===== src/rtl/div_ctrl_pkg.sv =====
// Shared types and defaults for the divide controller and its divider.
package div_ctrl_pkg;
  localparam int DIV_WIDTH = 32;

  typedef enum logic [1:0] {
    S_IDLE  = 2'd0,
    S_RUN   = 2'd1,
    S_FIXUP = 2'd2,
    S_DONE  = 2'd3
  } div_state_t;
endpackage


===== src/rtl/div_ctrl_if.sv =====
// Request/response bundle between a requester (master) and div_ctrl (slave).
interface div_ctrl_if import div_ctrl_pkg::*; #(
  parameter int WIDTH = DIV_WIDTH
);
  logic             req_valid;
  logic             req_ready;
  logic             req_signed;
  logic [WIDTH-1:0] req_dividend;
  logic [WIDTH-1:0] req_divisor;
  logic             flush;
  logic             busy;
  logic             resp_valid;
  logic [WIDTH-1:0] hi;
  logic [WIDTH-1:0] lo;

  modport master (
    output req_valid, req_signed, req_dividend, req_divisor, flush,
    input  req_ready, busy, resp_valid, hi, lo
  );

  modport slave (
    input  req_valid, req_signed, req_dividend, req_divisor, flush,
    output req_ready, busy, resp_valid, hi, lo
  );
endinterface


===== src/rtl/div_ctrl_div.sv =====
// Sequential restoring divider: loads on the first enabled edge, one quotient
// bit per enabled edge after that, complete after WIDTH+1 enabled edges.
module div #(
  parameter int WIDTH = 32
) (
  input  logic             clk,
  input  logic             reset,
  input  logic             en,
  input  logic             is_signed,
  input  logic [WIDTH-1:0] dividend,
  input  logic [WIDTH-1:0] divisor,
  output logic [WIDTH-1:0] quotient,
  output logic [WIDTH-1:0] remainder,
  output logic             complete
);
  localparam int CW = $clog2(WIDTH + 2);
  localparam logic [CW-1:0] LAST = CW'(WIDTH + 1);

  logic [CW-1:0]    r_cnt;
  logic [WIDTH-1:0] r_quo, r_rem, r_dsr;
  logic             r_neg_q, r_neg_r;
  logic [WIDTH:0]   w_shift, w_diff;

  always_ff @(posedge clk or posedge reset) begin
    if (reset) r_cnt <= '0;
    else if (en && r_cnt != LAST) r_cnt <= r_cnt + 1'b1;
  end

  assign w_shift = {r_rem, r_quo[WIDTH-1]};
  assign w_diff  = w_shift - {1'b0, r_dsr};

  // Datapath is deliberately not reset so results survive the count clear.
  always_ff @(posedge clk) begin
    if (en) begin
      if (r_cnt == '0) begin
        r_rem   <= '0;
        r_quo   <= (is_signed && dividend[WIDTH-1]) ? -dividend : dividend;
        r_dsr   <= (is_signed && divisor[WIDTH-1]) ? -divisor : divisor;
        r_neg_q <= is_signed & (dividend[WIDTH-1] ^ divisor[WIDTH-1]);
        r_neg_r <= is_signed & dividend[WIDTH-1];
      end else if (r_cnt != LAST) begin
        if (!w_diff[WIDTH]) begin
          r_rem <= w_diff[WIDTH-1:0];
          r_quo <= {r_quo[WIDTH-2:0], 1'b1};
        end else begin
          r_rem <= w_shift[WIDTH-1:0];
          r_quo <= {r_quo[WIDTH-2:0], 1'b0};
        end
      end
    end
  end

  assign quotient  = r_neg_q ? -r_quo : r_quo;
  assign remainder = r_neg_r ? -r_rem : r_rem;
  assign complete  = (r_cnt == LAST);
endmodule


===== src/rtl/div_ctrl.sv =====
// Divide controller: accepts DIV/DIVU requests, sequences the unsigned divider,
// applies sign fix-up, and handles divide-by-zero and flush.
module div_ctrl import div_ctrl_pkg::*; #(
  parameter int WIDTH = DIV_WIDTH
) (
  input  logic       clk,
  input  logic       reset,
  div_ctrl_if.slave  bus
);
  div_state_t       r_state;
  logic             r_div_en;
  logic             r_neg_q, r_neg_r;
  logic             r_resp_valid;
  logic [WIDTH-1:0] r_a, r_b, r_hi, r_lo;
  logic [WIDTH-1:0] w_quo, w_rem, w_a_mag, w_b_mag;
  logic             w_complete, w_div_rst;

  assign w_a_mag = (bus.req_signed && bus.req_dividend[WIDTH-1]) ? -bus.req_dividend
                                                                  : bus.req_dividend;
  assign w_b_mag = (bus.req_signed && bus.req_divisor[WIDTH-1]) ? -bus.req_divisor
                                                                 : bus.req_divisor;

  // r_div_en is high exactly in RUN, so this holds the count clear outside RUN.
  assign w_div_rst = reset | ~r_div_en;

  div #(.WIDTH(WIDTH)) u_div (
    .clk       (clk),
    .reset     (w_div_rst),
    .en        (r_div_en),
    .is_signed (1'b0),
    .dividend  (r_a),
    .divisor   (r_b),
    .quotient  (w_quo),
    .remainder (w_rem),
    .complete  (w_complete)
  );

  always_ff @(posedge clk or posedge reset) begin
    if (reset) begin
      r_state      <= S_IDLE;
      r_div_en     <= 1'b0;
      r_neg_q      <= 1'b0;
      r_neg_r      <= 1'b0;
      r_resp_valid <= 1'b0;
      r_a          <= '0;
      r_b          <= '0;
      r_hi         <= '0;
      r_lo         <= '0;
    end else begin
      r_resp_valid <= 1'b0;
      case (r_state)
        S_IDLE: begin
          if (bus.req_valid && !bus.flush) begin
            r_a     <= w_a_mag;
            r_b     <= w_b_mag;
            r_neg_q <= bus.req_signed & (bus.req_dividend[WIDTH-1] ^ bus.req_divisor[WIDTH-1]);
            r_neg_r <= bus.req_signed & bus.req_dividend[WIDTH-1];
            if (bus.req_divisor == '0) begin
              r_hi         <= bus.req_dividend;
              r_lo         <= '1;
              r_resp_valid <= 1'b1;
              r_state      <= S_DONE;
            end else begin
              r_div_en <= 1'b1;
              r_state  <= S_RUN;
            end
          end
        end
        S_RUN: begin
          if (bus.flush) begin
            r_div_en <= 1'b0;
            r_state  <= S_IDLE;
          end else if (w_complete) begin
            r_div_en <= 1'b0;
            r_state  <= S_FIXUP;
          end
        end
        S_FIXUP: begin
          if (bus.flush) begin
            r_state <= S_IDLE;
          end else begin
            r_lo         <= r_neg_q ? -w_quo : w_quo;
            r_hi         <= r_neg_r ? -w_rem : w_rem;
            r_resp_valid <= 1'b1;
            r_state      <= S_DONE;
          end
        end
        default: r_state <= S_IDLE;
      endcase
    end
  end

  assign bus.req_ready  = (r_state == S_IDLE);
  assign bus.busy       = (r_state != S_IDLE);
  assign bus.resp_valid = r_resp_valid & ~bus.flush;
  assign bus.hi         = r_hi;
  assign bus.lo         = r_lo;
endmodule


===== src/flat_wrapper.sv =====
// flat-port wrapper written by rule: the top's interface ports become plain ports
module div_ctrl_flat import div_ctrl_pkg::*;
#(
  parameter int WIDTH = DIV_WIDTH
)
  (clk, reset, bus_req_valid, bus_req_signed, bus_req_dividend, bus_req_divisor, bus_flush, bus_req_ready, bus_busy, bus_resp_valid, bus_hi, bus_lo);
  div_ctrl_if #(.WIDTH(WIDTH)) bus_i ();
  input  logic clk;
  input  logic reset;
  input wire logic [$bits(bus_i.req_valid)-1:0] bus_req_valid;
  input wire logic [$bits(bus_i.req_signed)-1:0] bus_req_signed;
  input wire logic [$bits(bus_i.req_dividend)-1:0] bus_req_dividend;
  input wire logic [$bits(bus_i.req_divisor)-1:0] bus_req_divisor;
  input wire logic [$bits(bus_i.flush)-1:0] bus_flush;
  output wire logic [$bits(bus_i.req_ready)-1:0] bus_req_ready;
  output wire logic [$bits(bus_i.busy)-1:0] bus_busy;
  output wire logic [$bits(bus_i.resp_valid)-1:0] bus_resp_valid;
  output wire logic [$bits(bus_i.hi)-1:0] bus_hi;
  output wire logic [$bits(bus_i.lo)-1:0] bus_lo;
  assign bus_i.req_valid = bus_req_valid;
  assign bus_i.req_signed = bus_req_signed;
  assign bus_i.req_dividend = bus_req_dividend;
  assign bus_i.req_divisor = bus_req_divisor;
  assign bus_i.flush = bus_flush;
  assign bus_req_ready = bus_i.req_ready;
  assign bus_busy = bus_i.busy;
  assign bus_resp_valid = bus_i.resp_valid;
  assign bus_hi = bus_i.hi;
  assign bus_lo = bus_i.lo;
  div_ctrl #(.WIDTH(WIDTH)) u_core (.clk(clk), .reset(reset), .bus(bus_i));
endmodule

===== config.mk =====
export PLATFORM = ihp-sg13g2
export DESIGN_NAME = div_ctrl_flat
export DESIGN_NICKNAME = d
export VERILOG_FILES = /design/src/rtl/div_ctrl_pkg.sv /design/src/rtl/div_ctrl_if.sv /design/src/rtl/div_ctrl_div.sv /design/src/rtl/div_ctrl.sv /design/src/flat_wrapper.sv
export SDC_FILE = /design/constraint.sdc
export NUM_CORES = 1
export LEC_CHECK = 0
export BUFFER_PORTS_ARGS = -buffer_cell sg13g2_buf_4
export CAP_MARGIN = 30
export CORE_ASPECT_RATIO = 0.75
export CORE_MARGIN = 20
export CORE_UTILIZATION = 61
export CTS_CLUSTER_DIAMETER = 200
export DETAILED_ROUTE_END_ITERATION = 16
export GPL_TIMING_DRIVEN = 0
export PLACE_DENSITY = 0.83
export SYNTH_ARGS = -nofsm -noshare
export SYNTH_HDL_FRONTEND = slang
export SYNTH_SLANG_ARGS = --single-unit
export TNS_END_PERCENT = 50

===== constraint.sdc =====
create_clock -name clk -period 4.4 [get_ports clk]
set_input_delay 0.88 -clock clk [delete_from_list [all_inputs] [get_ports clk]]
set_output_delay 0.88 -clock clk [all_outputs]
set_load 0.01 [all_outputs]

Word-level counts from Yosys, hierarchy flattened

Index checks and enable logic that the tools add are counted.

Eq/ne operators: 9
Mux-type cells: 32
Add/sub/neg operators: 6
Bitwise operators: 7
Reductions and logical operators: 18

Operator list:

| kind                                                                    | number |
|---|---|
| 32-bit 2-to-1 mux                                                       | 14 |
| 32-bit negation                                                         | 4 |
| 32-bit one-hot mux with 2 select lines                                  | 2 |
| 33-bit by 32-bit subtractor with 33-bit output                          | 1 |
| 32-bit zero test                                                        | 1 |
| 2-bit 2-to-1 mux                                                        | 5 |
| 1-bit 2-to-1 mux                                                        | 8 |
| 2-bit AND reduction                                                     | 4 |
| 4-bit AND reduction                                                     | 2 |
| 2-bit nonzero test                                                      | 4 |
| 6-bit by 1-bit adder with 6-bit output, second input constant           | 1 |
| 6-bit equality test, second input constant                              | 1 |
| 6-bit zero test                                                         | 1 |
| 6-bit inequality test, second input constant                            | 1 |
| 2-bit one-hot mux with 3 select lines                                   | 1 |
| 1-bit logical AND                                                       | 4 |
| 2-bit by 1-bit inequality test with 1-bit output, second input constant | 2 |
| 2-bit inequality test, second input constant                            | 2 |
| 1-bit one-hot mux with 2 select lines                                   | 2 |
| 1-bit AND                                                               | 3 |
| 3-bit inequality test, second input constant                            | 1 |
| 2-bit by 1-bit equality test with 1-bit output, second input constant   | 1 |
| 2-bit equality test, second input constant                              | 1 |
| 2-bit zero test                                                         | 1 |
| 4 further kinds                                                         | 5 |

Word-level logic and storage cells: 85
Output and inout port bits: 67
Bits of input ports: 69
Register bits after elaboration: 236

Longest topological paths before layout

Gate-level depths: netlist of the first run.

Depth in word-level cells: 4
Mapped depth: 18
Gate-level depth less buffers: 14

By module

From an unflattened synthesis of the first run, not the netlist that was laid out.

Cells, all modules: 2178
Area, all modules: 30833.0 µm²

By module, submodules not included:

| module   | area an instance (µm²) | instances | sequential area each (µm²) | cells an instance |
|---|---|---|---|---|
| div      | 16050.1                | 1         | 5094.8                     | 1209 |
| div_ctrl | 14782.9                | 1         | 6564.5                     | 969 |

Worst setup path before layout of the first run

Ideal clock, no wire load.

Path type: in2reg
From: input bus_req_divisor[0]
To: register u_core.r_lo[1] (netlist: u_core.bus.lo[1])
Data arrival time: 3.041 ns
Cell stages on the path: 18
Required time: 4.281 ns
Slack: 1.240 ns
Path buffers: 6
Setup time: 0.119 ns
Cells stage by stage: or3_1 buf_4 nor4_2 nand4_1 nor4_2 nand4_1 nor4_2 and2_1 buf_2 nand3b_1 buf_4 nor4_2 a21oi_2 or3_1 buf_8 buf_16 buf_8 a21o_1

Word-level cells in the longest chain between the ends: 3

Ends and longest elaborated chain:

| item                                                       | RTL line           | text |
|---|---|---|
| from (decl)                                                | flat_wrapper.sv:13 | `input wire logic [$bits(bus_i.req_divisor)-1:0] bus_req_divisor;` |
| 32-bit zero test                                           | div_ctrl.sv:58     | `if (bus.req_divisor == '0) begin` |
| 2-bit by 1-bit inequality test with 1-bit output (no line) | --                 |  |
| 4-bit AND reduction (no line)                              | --                 |  |
| to (signal assigned)                                       | div_ctrl.sv:82     | `r_lo <= r_neg_q ? -w_quo : w_quo;` |
| to (decl)                                                  | div_ctrl.sv:14     | `logic [WIDTH-1:0] r_a, r_b, r_hi, r_lo;` |

No other way between the ends.
A chain may end at the register's enable or synchronous reset.

Worst setup path after layout of the first run

From: input bus_req_divisor[0]
To: register u_core.r_hi[25] (netlist: u_core.bus.hi[25])

Word-level cells in the longest chain between the ends: 3

Ends and longest elaborated chain:

| item                                                       | RTL line       | text |
|---|---|---|
| 32-bit zero test                                           | div_ctrl.sv:58 |  |
| 2-bit by 1-bit inequality test with 1-bit output (no line) | --             |  |
| 4-bit AND reduction (no line)                              | --             |  |
| to (signal assigned)                                       | div_ctrl.sv:59 | `r_hi <= bus.req_dividend;` |
| to (signal assigned)                                       | div_ctrl.sv:83 | `r_hi <= r_neg_r ? -w_rem : w_rem;` |
| to (decl)                                                  | div_ctrl.sv:14 |  |

No other way between the ends.

==> results.cfg, run 1 <==
[worst_setup_path]
cp_top_family = simple AND/OR/NAND/NOR gates
crit_top_cell = nor4_2
critPathArrivalTime_ns = 4.23
cp.required_ns = 4.55
crit_path_start_kind = primary input
crit_type = primary input to flip-flop
crit_chain = buf_4 > or3_1 > buf_4 > nor4_2 > nand4_1 > nor4_2 > nand4_1 > nor4_2 > and2_1 > buf_2 > nand3b_1 > buf_4 > nor4_2 > a21oi_2 > or3_1 > buf_8 > buf_16 > buf_1 > buf_8 > buf_1 > o21ai_1
crit_fanout = 8
r2r-start = u_core.u_div.r_rem[1]
rr_endpoint = u_core.u_div.r_rem[3]
ff2ff_path_depth = 19
crit_buf_inv = 9
cp_slowest_cell = nand4_1
critPathCaptureType = flip-flop
critPathMaxStageDelay_ns = 0.28
r2r_slack_ns = 1.27

[floorplanning]
start_util_pct = 62.1
ios = 136
dieArea_sq_um = 61900
n_tap_cell = 0
die_y_um = 221
num_rows = 47
core_sq_um = 42700
die_x_um = 281

[route]
wl_per_cell_um = 29.6
metal3WireLength_mm = 30.7
routed-via-count = 13500
wl_metal4_mm = 3.14
initialDrtViolationCount = 774
dr.pass1.iters = 5
wl_mm = 63.6
via_per_inst = 6.31
drc = 0
wl_metal2_mm = 29.1
final_antenna_net_count = 0

[global_routing]
grt_antenna_before_repair = 0
grt_max_degree = 9
grt_usage_pct = 13.5
grt_pass1_vias = 13400
overflow = 0
grt_pass1_wl_mm = 96.3

[timing]
max-slew-margin-rel_pct = 86.4
post-route-period-util_pct = 92.8
fin_crit_ns = 4.08
fmax_ghz = 0.245
drv_fanout = 0
hold_ws_ns = 0.283
setup_viol = 0
setup_tns_ns = 0
tightest_slew_ns = 0.340
hold_viol = 0
slew_viol_final = 0
finClkSkew_ns = 0.00843
rsz0062_at_grt = false

[clock_network]
postCtsSetupBuffers = 0
cts_tree = built
clock-root-buffer = buf_8
clock_latency_ns = 0.29
clockBufferDepth = 3
cts_max_level = 3
cts.sinks = 236
holdBufCountCts = 0
cts_buffers = 39
post_cts_resized = 0
path_clk_slew_ns = 0.03

[synthesis]
syn_avg_cell_area_sq_um = 14.9
syn_inst = 1785
ys_seq_area_share_pct = 43.6
synth_cell_type_count = 35
synthesis.area_sq_um = 26500
synth_seq_cells = 236
ys_warn_count = 1

[power_and_ir_drop]
leakage_nw = 927
power_density_nw_per_um2 = 298
ir_drop_mv = 7.02

[worst_hold_path]
hold_class = flip-flop to flip-flop
holdPathStages = 2
holdPathEnd = u_core.r_b[26]
hold_start = u_core.r_b[26]

[job]
cap_violations = 0

[placed_design]
port_buffers = 115
place.gp.congestion = 0.579
dp_hpwl_mm = 51.7

[final_layout]
syn_to_final_growth_pct = 18.2
layout.nets = 2213
diodes = 0
drive_gt1_share_pct = 9.56
final_util_pct = 73.3

[status]
run_status = completed
routing by layer:
metal | vias to the layer above | part of all wire [%] | track usage, %
Metal2 | 6259 | 46 | 30.0
Metal5 | - | 0.97 | 0.343
Metal3 | 575 | 48 | 23.6
Metal4 | 26 | 4.9 | 0.371
Metal1 | 6675 | - | -
Yosys cell counts (all sizes together):
cell type    n  share of area (%)
o21ai      240                8.2
a22oi       11               0.45
or2         12               0.41
mux2        43                2.9
nor3        24               0.82
and4         1              0.055
inv         76                1.6
nor2       108                3.0
and2        15               0.51
dfrbpq     236                 44
nand3       21               0.72
nand2b      42                1.5
and3         4               0.19
nor4        22                1.3
or3         12               0.57
nand4       14               0.57
tiehi        1              0.027
a21o        35                1.7
buf        216                6.9
a21oi      147                5.1
nor2b       61                2.1
xnor2      121                6.6
nand3b       7               0.34
xor2        63                3.4
nand2      234                6.4
or4          6               0.33
a221oi      13               0.71
logic make-up (layout without fill, tap and decap cells):
kind of cell / Yosys count / after routing / synth area share, %
AND/OR/NAND/NOR: 583 / 583 / 18.7
AO/OA/AOI/OAI: 446 / 446 / 16.1
buffers and inverters: 292 / 557 / 8.51
flip-flops: 236 / 236 / 43.6
XOR/XNOR: 184 / 184 / 10.1
multiplexers: 43 / 43 / 2.94
other: 1 / 96 / 0.0274
layout by cell type (no fill, tap or decap), drive strengths merged, types with 14 or more instances in the layout:
| cell type | instances |
|---|---|
| a21o | 35 |
| a21oi | 147 |
| and2 | 15 |
| buf | 480 |
| dfrbpq | 236 |
| inv | 77 |
| mux2 | 43 |
| nand2 | 234 |
| nand2b | 42 |
| nand3 | 21 |
| nand4 | 14 |
| nor2 | 108 |
| nor2b | 61 |
| nor3 | 24 |
| nor4 | 22 |
| o21ai | 240 |
| tiehi | 96 |
| xnor2 | 121 |
| xor2 | 63 |
power breakdown:
group          total, W  switching (W)  internal, W
clock network   0.00187       0.000658      0.00121
logic           0.00358        0.00209      0.00150
registers       0.00389       0.000155      0.00373
total           0.00933        0.00290      0.00643
sequential cells by signal, summed over array words and instances (netlist names), 2 cells and up:
name and count:
u_core.bus.hi 32, u_core.r_b 32, u_core.r_a 32, u_core.u_div.r_rem 32, u_core.u_div.r_dsr 32, u_core.r_state 2, u_core.bus.lo 32, u_core.u_div.r_cnt 6
u_core.u_div.r_quo 32
worst max path at each step:
stage                             startpoint           endpoint  cells past startpoint
after detailed placement  bus_req_divisor[0]  u_core.bus.hi[25]                     21
after CTS                 bus_req_divisor[0]  u_core.bus.hi[25]                     21
after global routing      bus_req_divisor[0]  u_core.bus.hi[25]                     21
after floorplan                        reset   u_core.bus.hi[0]                      1
after global placement                 reset   u_core.bus.hi[9]                      2
final                     bus_req_divisor[0]  u_core.bus.hi[25]                     21
through the flow:
stage / instance area (sq um) / std cells / power (W) / worst slack (ns)
2_1_floorplan: 27200 / 1880 / 0.00651 / 1.02
3_3_place_gp: 28900 / 1995 / 0.00714 / 0.0440
3_5_place_dp: 29700 / 2103 / 0.00737 / 0.0191
4_1_cts: 31300 / 2145 / 0.00926 / 0.318
5_1_grt: 31300 / 2145 / 0.00976 / 0.0153
6_report: 31300 / 2145 / 0.00933 / 0.317
layout make-up:
class	count	area, sq um
repair buffers	223	2450
tie cells	96	697
plain buffers	216	1840
multi-input cells	1256	12700
clock buffers	41	1660
inverters	76	419
fillers	1920	11400
clock inverters	1	10.9
flip-flops and latches	236	11600
worst min-delay path, delay by kind of cell (launching register included):
kind	cells	cell delay, ns
AND/OR/NAND/NOR	1	0.04
flip-flops	1	0.17
AO/OA/AOI/OAI	1	0.04
No activity file was read; power rests on OpenSTA's default activity.
==> run 2: changes to the inputs <==
--- a/config.mk
+++ b/config.mk
@@ -5,15 +5,16 @@
 export SDC_FILE = /design/constraint.sdc
 export NUM_CORES = 1
 export LEC_CHECK = 0
+export ABC_AREA = 1
 export BUFFER_PORTS_ARGS = -buffer_cell sg13g2_buf_4
 export CAP_MARGIN = 30
 export CORE_ASPECT_RATIO = 0.75
 export CORE_MARGIN = 20
-export CORE_UTILIZATION = 61
+export CORE_UTILIZATION = 60
 export CTS_CLUSTER_DIAMETER = 200
 export DETAILED_ROUTE_END_ITERATION = 16
 export GPL_TIMING_DRIVEN = 0
-export PLACE_DENSITY = 0.83
+export PLACE_DENSITY = 0.82
 export SYNTH_ARGS = -nofsm -noshare
 export SYNTH_HDL_FRONTEND = slang
 export SYNTH_SLANG_ARGS = --single-unit
==> results.cfg, run 2 <==
[status]
run_status = completed

[timing]
drv_fanout = 0
hold_viol = 0
finClkSkew_ns = 0.00689
max-slew-margin-rel_pct = 84.2
fin_crit_ns = 4.18
slew_viol_final = 0
post-route-period-util_pct = 95.0
tightest_slew_ns = 0.395
setup_tns_ns = 0
fmax_ghz = 0.239
setup_viol = 0

[worst_hold_path]
holdPathEnd = u_core.bus.lo[10]
hold_start = u_core.bus.lo[10]
holdPathStages = 2
hold_class = flip-flop to flip-flop

[floorplanning]
core_sq_um = 41300
n_tap_cell = 0
die_x_um = 278
num_rows = 46
die_y_um = 219
start_util_pct = 61.7
ios = 136
dieArea_sq_um = 60800

[worst_setup_path]
crit_top_cell = nand2b_2
critPathArrivalTime_ns = 4.35
crit_type = primary input to flip-flop
ff2ff_path_depth = 38
crit_buf_inv = 6
r2r_slack_ns = 0.57
cp.required_ns = 4.57
critPathCaptureType = flip-flop
crit_path_start_kind = primary input
cp_top_family = simple AND/OR/NAND/NOR gates
rr_endpoint = u_core.u_div.r_quo[0]
cp_slowest_cell = nand2b_2
critPathMaxStageDelay_ns = 0.16
crit_fanout = 8
r2r-start = u_core.u_div.r_quo[31]

[synthesis]
synthTopCellsByCount = 261 x nand2_1, 236 x dfrbpq_1, 215 x a21oi_1
synth_top_area_share_pct = 45.3
synth_seq_cells = 236
synth_ff_type = dfrbpq_1
syn_inst = 1737
yosys.area.top_type = dfrbpq_1
synth_area_leaders = dfrbpq_1 45%, a21oi_1 7.6%, nand2_1 7.4%
synth_cell_type_count = 33
synthesis.area_sq_um = 25500
syn_avg_cell_area_sq_um = 14.7
ys_warn_count = 1
ys_seq_area_share_pct = 45.3
synth.most_common_cell = nand2_1

[final_layout]
layout.nets = 2197
fill_cells = 1861
syn_to_final_growth_pct = 20.8
drive_gt1_share_pct = 16.2
final_util_pct = 74.5
multi_input_area_sq_um = 11800
layout_common_cells = 261 x nand2_1, 236 x dfrbpq_1, 215 x a21oi_1
register_area_sq_um = 11600
final_common_cell = nand2_1
diodes = 0

[power_and_ir_drop]
leakage_nw = 879
ir_drop_mv = 8.84
power_density_nw_per_um2 = 334

[clock_network]
holdBufCountCts = 0
cts.sinks = 236
clock-root-buffer = buf_8
cts_tree = built
clock_latency_ns = 0.29
cts_max_level = 3
cts_buffers = 39
path_clk_slew_ns = 0.02
clockBufferDepth = 3

[route]
metal3WireLength_mm = 30.0
routed-via-count = 13100
wl_metal4_mm = 2.79
wl_per_cell_um = 28.9
initialDrtViolationCount = 820
dr.pass1.iters = 5
final_antenna_net_count = 0
wl_metal2_mm = 28.7
via_per_inst = 6.14
wl_mm = 61.5
drc = 0

[global_routing]
grt_max_degree = 9
grt_antenna_before_repair = 0
grt_pass1_wl_mm = 92.9
grt_pass1_vias = 13200
grt_usage_pct = 13.0
overflow = 0

[job]
cap_violations = 0

[placed_design]
port_buffers = 135
place.gp.congestion = 0.562
dp_hpwl_mm = 49.8
## run 2: cell types whose count changed after synthesis, sizes merged, moves of 29 or more
cell   change
nand2     +43
a21oi     +74
buf      -112
xor2      -37
inv       +95
a21o      -29
xnor2     -46
a22oi     +30
nor2b     -49
nand3     +49
o21ai    -100
nor2      +93
## run 2: power breakdown
part	internal (W)	switching [W]	total [W]
clock	0.00121	0.000664	0.00187
combinational	0.00159	0.00214	0.00373
sequential	0.00424	0.000439	0.00468
total	0.00704	0.00325	0.0103
## run 2: stage by stage
stage	total power [W]	std cells	instance area [sq um]	worst slack, ns	hold WS [ns]
CTS	0.0102	2119	30700	0.0146	0.291
global placement	0.00799	1967	28200	0.0245	0.277
detailed placement	0.00830	2077	29000	-0.635	0.283
floorplan	0.00696	1832	26200	0.589	0.265
global route	0.0108	2129	30800	-0.0633	0.310
finish	0.0103	2129	30800	0.221	0.287
## run 2: worst max-delay path by stage
stage	slack [ns]	startpoint	cells past startpoint	to
after floorplan	0.59	bus_req_divisor[1]	34	u_core.bus.hi[17]
after global placement	0.02	bus_req_divisor[1]	35	u_core.bus.hi[19]
after detailed placement	-0.64	bus_req_divisor[1]	37	u_core.bus.hi[4]
after CTS	0.01	bus_req_divisor[1]	37	u_core.bus.hi[2]
after global routing	-0.06	bus_req_divisor[1]	38	u_core.bus.lo[9]
final	0.22	bus_req_divisor[1]	37	u_core.bus.hi[7]
## run 2: logic make-up after synthesis
| logic type | after synthesis | synth area share, % |
|---|---|---|
| simple gates | 668 | 21.6 |
| compound gates | 408 | 15.0 |
| buf+inv | 275 | 8.63 |
| flops | 236 | 45.3 |
| xor+xnor | 101 | 5.75 |
| mux | 48 | 3.65 |
| other cells | 1 | 0.0285 |
## run 2: cell type report
class | count | area share (%)
Tie cell | 96 | 2.26
Clock inverter | 1 | 0.0353
Inverter | 171 | 3.13
Buffer | 104 | 4.01
Sequential cell | 236 | 37.5
Timing Repair Buffer | 255 | 9.40
Multi-Input combinational cell | 1225 | 38.2
Clock buffer | 41 | 5.40
## run 2: timing repair
item,in CTS,in global routing
resized for setup,7,17
setup buffers,0,10
hold endpoints to repair,0,0
pin swaps,0,2
setup endpoints to repair,36,62
## run 2: worst reg2reg max path: cells and delay by family (launching register included)
kind	cells	stage delay, ns
compound gates	2	0.31
buf+inv	4	0.71
flops	1	0.27
simple gates	32	2.40
## run 2: layer usage
layer / GRT usage [%] / part of all wire (%)
Metal2: 29.1 / 47
Metal3: 23.4 / 49
Metal4: 0.142 / 4.5
Metal5: 0 / 0.099
==> run 3: changes to the inputs <==
--- a/config.mk
+++ b/config.mk
@@ -14,7 +14,7 @@
 export CTS_CLUSTER_DIAMETER = 200
 export DETAILED_ROUTE_END_ITERATION = 16
 export GPL_TIMING_DRIVEN = 0
-export PLACE_DENSITY = 0.82
+export PLACE_DENSITY = 0.92
 export SYNTH_ARGS = -nofsm -noshare
 export SYNTH_HDL_FRONTEND = slang
 export SYNTH_SLANG_ARGS = --single-unit
==> results.cfg, run 3 (same netlist as run 2, synthesis figures left out) <==
[status]
run_status = complete, but fails checks
violations = negative setup slack

[floorplanning]
dieArea_sq_um = 60800
core_sq_um = 41300
die_x_um = 278
die_y_um = 219
start_util_pct = 61.7
num_rows = 46
n_tap_cell = 0
ios = 136

[route]
via_per_inst = 6.47
dr.pass1.iters = 5
routed-via-count = 14300
initialDrtViolationCount = 1185
drc = 0
final_antenna_net_count = 0
wl_per_cell_um = 30.5
wl_mm = 67.2

[global_routing]
grt_pass1_wl_mm = 97.6
grt_max_degree = 9
grt_antenna_before_repair = 0
overflow = 0
grt_pass1_vias = 13600
grt_usage_pct = 13.8

[timing]
finClkSkew_ns = 0.00903
slew_viol_final = 0
rsz0062_at_grt = true
setup_viol = 1
max-slew-margin-rel_pct = 85.1
post-route-period-util_pct = 103
hold_viol = 0
fin_crit_ns = 4.52
worst_slack_ns = -0.116
drv_fanout = 0
tightest_slew_ns = 0.373
fmax_ghz = 0.221

[clock_network]
cts.sinks = 236
holdBufCountCts = 0
clock_latency_ns = 0.30
path_clk_slew_ns = 0.03
cts_buffers = 39
cts_max_level = 3
cts_tree = built
clockBufferDepth = 3
clock-root-buffer = buf_8

[placed_design]
dpl_cell_area_sq_um = 28900
dp_hpwl_mm = 50.2
port_buffers = 135
place_ws_ns = -0.677
place.gp.congestion = 0.565

[worst_setup_path]
cp.required_ns = 4.56
critPathMaxStageDelay_ns = 0.17
crit_type = primary input to flip-flop
crit_path_start_kind = primary input
critPathCaptureType = flip-flop
r2r_slack_ns = 0.45
crit_top_cell = buf_1
cp_slowest_cell = nand2b_2
rr_endpoint = u_core.u_div.r_quo[0]
critPathArrivalTime_ns = 4.68
r2r-start = u_core.u_div.r_quo[31]
ff2ff_path_depth = 38
crit_fanout = 3

[power_and_ir_drop]
ir_drop_mv = 7.55
power_density_nw_per_um2 = 330
leakage_nw = 887

[final_layout]
diodes = 0
drive_gt1_share_pct = 15.8
final_area_sq_um = 31400
final_common_cell = nand2_1
layout.nets = 2270
syn_to_final_growth_pct = 23.1
layout_common_cells = 261 x nand2_1, 247 x buf_1, 236 x dfrbpq_1
final_util_pct = 76.0

[worst_hold_path]
holdPathEnd = u_core.bus.lo[17]
hold_start = u_core.bus.lo[17]
hold_class = flip-flop to flip-flop
holdPathStages = 2

[job]
cap_violations = 0
[run 3: cell types whose count changed in the layout (fill, tap and decap cells not counted)]
cell | before | now
buf_4 | 140 | 139
a21oi_1 | 215 | 214
buf_8 | 31 | 36
buf_1 | 175 | 247
a21oi_2 | 6 | 7
buf_2 | 19 | 16
[run 3: worst max-delay path, delay by kind of cell]
family	cells	cell delay (ns)
AO/OA/AOI/OAI	1	0.08
buffers and inverters	35	2.43
XOR/XNOR	1	0.10
AND/OR/NAND/NOR	10	1.16
[run 3: per-layer routing]
layer	vias up	routed length, um	GRT usage [%]
Metal3	964	30300	23.3
Metal4	73	6130	1.50
Metal1	6686	-	-
Metal5	-	842	0.159
Metal2	6530	29900	31.1
[run 3: per-stage QoR]
step	setup TNS (ns)	std cells	hold WS, ns	power, W
floorplan	0	1832	0.265	0.00696
global placement	0	1967	0.277	0.00795
detailed placement	-27.55	2076	0.284	0.00830
CTS	0	2120	0.293	0.0102
global route	-4.01	2202	0.306	0.0108
finish	-0.116	2202	0.291	0.0104
[run 3: timing repair]
action,in CTS,in global routing
gates resized for setup,6,28
pin swaps,0,7
setup buffers,2,82
setup endpoints to repair,51,64
[run 3: worst max-delay path by stage]
stage / slack, ns / endpoint / from / cells past startpoint
2_1_floorplan: 0.59 / u_core.bus.hi[17] / bus_req_divisor[1] / 34
3_3_place_gp: 0.06 / u_core.bus.hi[5] / bus_req_divisor[1] / 35
3_5_place_dp: -0.68 / u_core.bus.hi[1] / bus_req_divisor[1] / 37
4_1_cts: 0.005 / u_core.bus.hi[9] / bus_req_divisor[1] / 37
5_1_grt: -0.26 / u_core.r_b[13] / bus_req_divisor[1] / 47
6_report: -0.12 / u_core.r_b[13] / bus_req_divisor[1] / 47
[run 3: area by class of cell]
class / instances / area, sq um
Sequential cell: 236 / 11600
Inverter: 171 / 965
Buffer: 104 / 1240
Timing Repair Buffer: 328 / 3480
Clock buffer: 41 / 1660
Clock inverter: 1 / 10.9
Tie cell: 96 / 697
Multi-Input combinational cell: 1225 / 11800
Fill cell: 1621 / 9910
[run 3: where the power goes]
group          internal (W)  switching [W]  total, W
Sequential          0.00424       0.000450   0.00469
Clock               0.00121       0.000670   0.00188
Combinational       0.00160        0.00220   0.00380
Total               0.00705        0.00332    0.0104
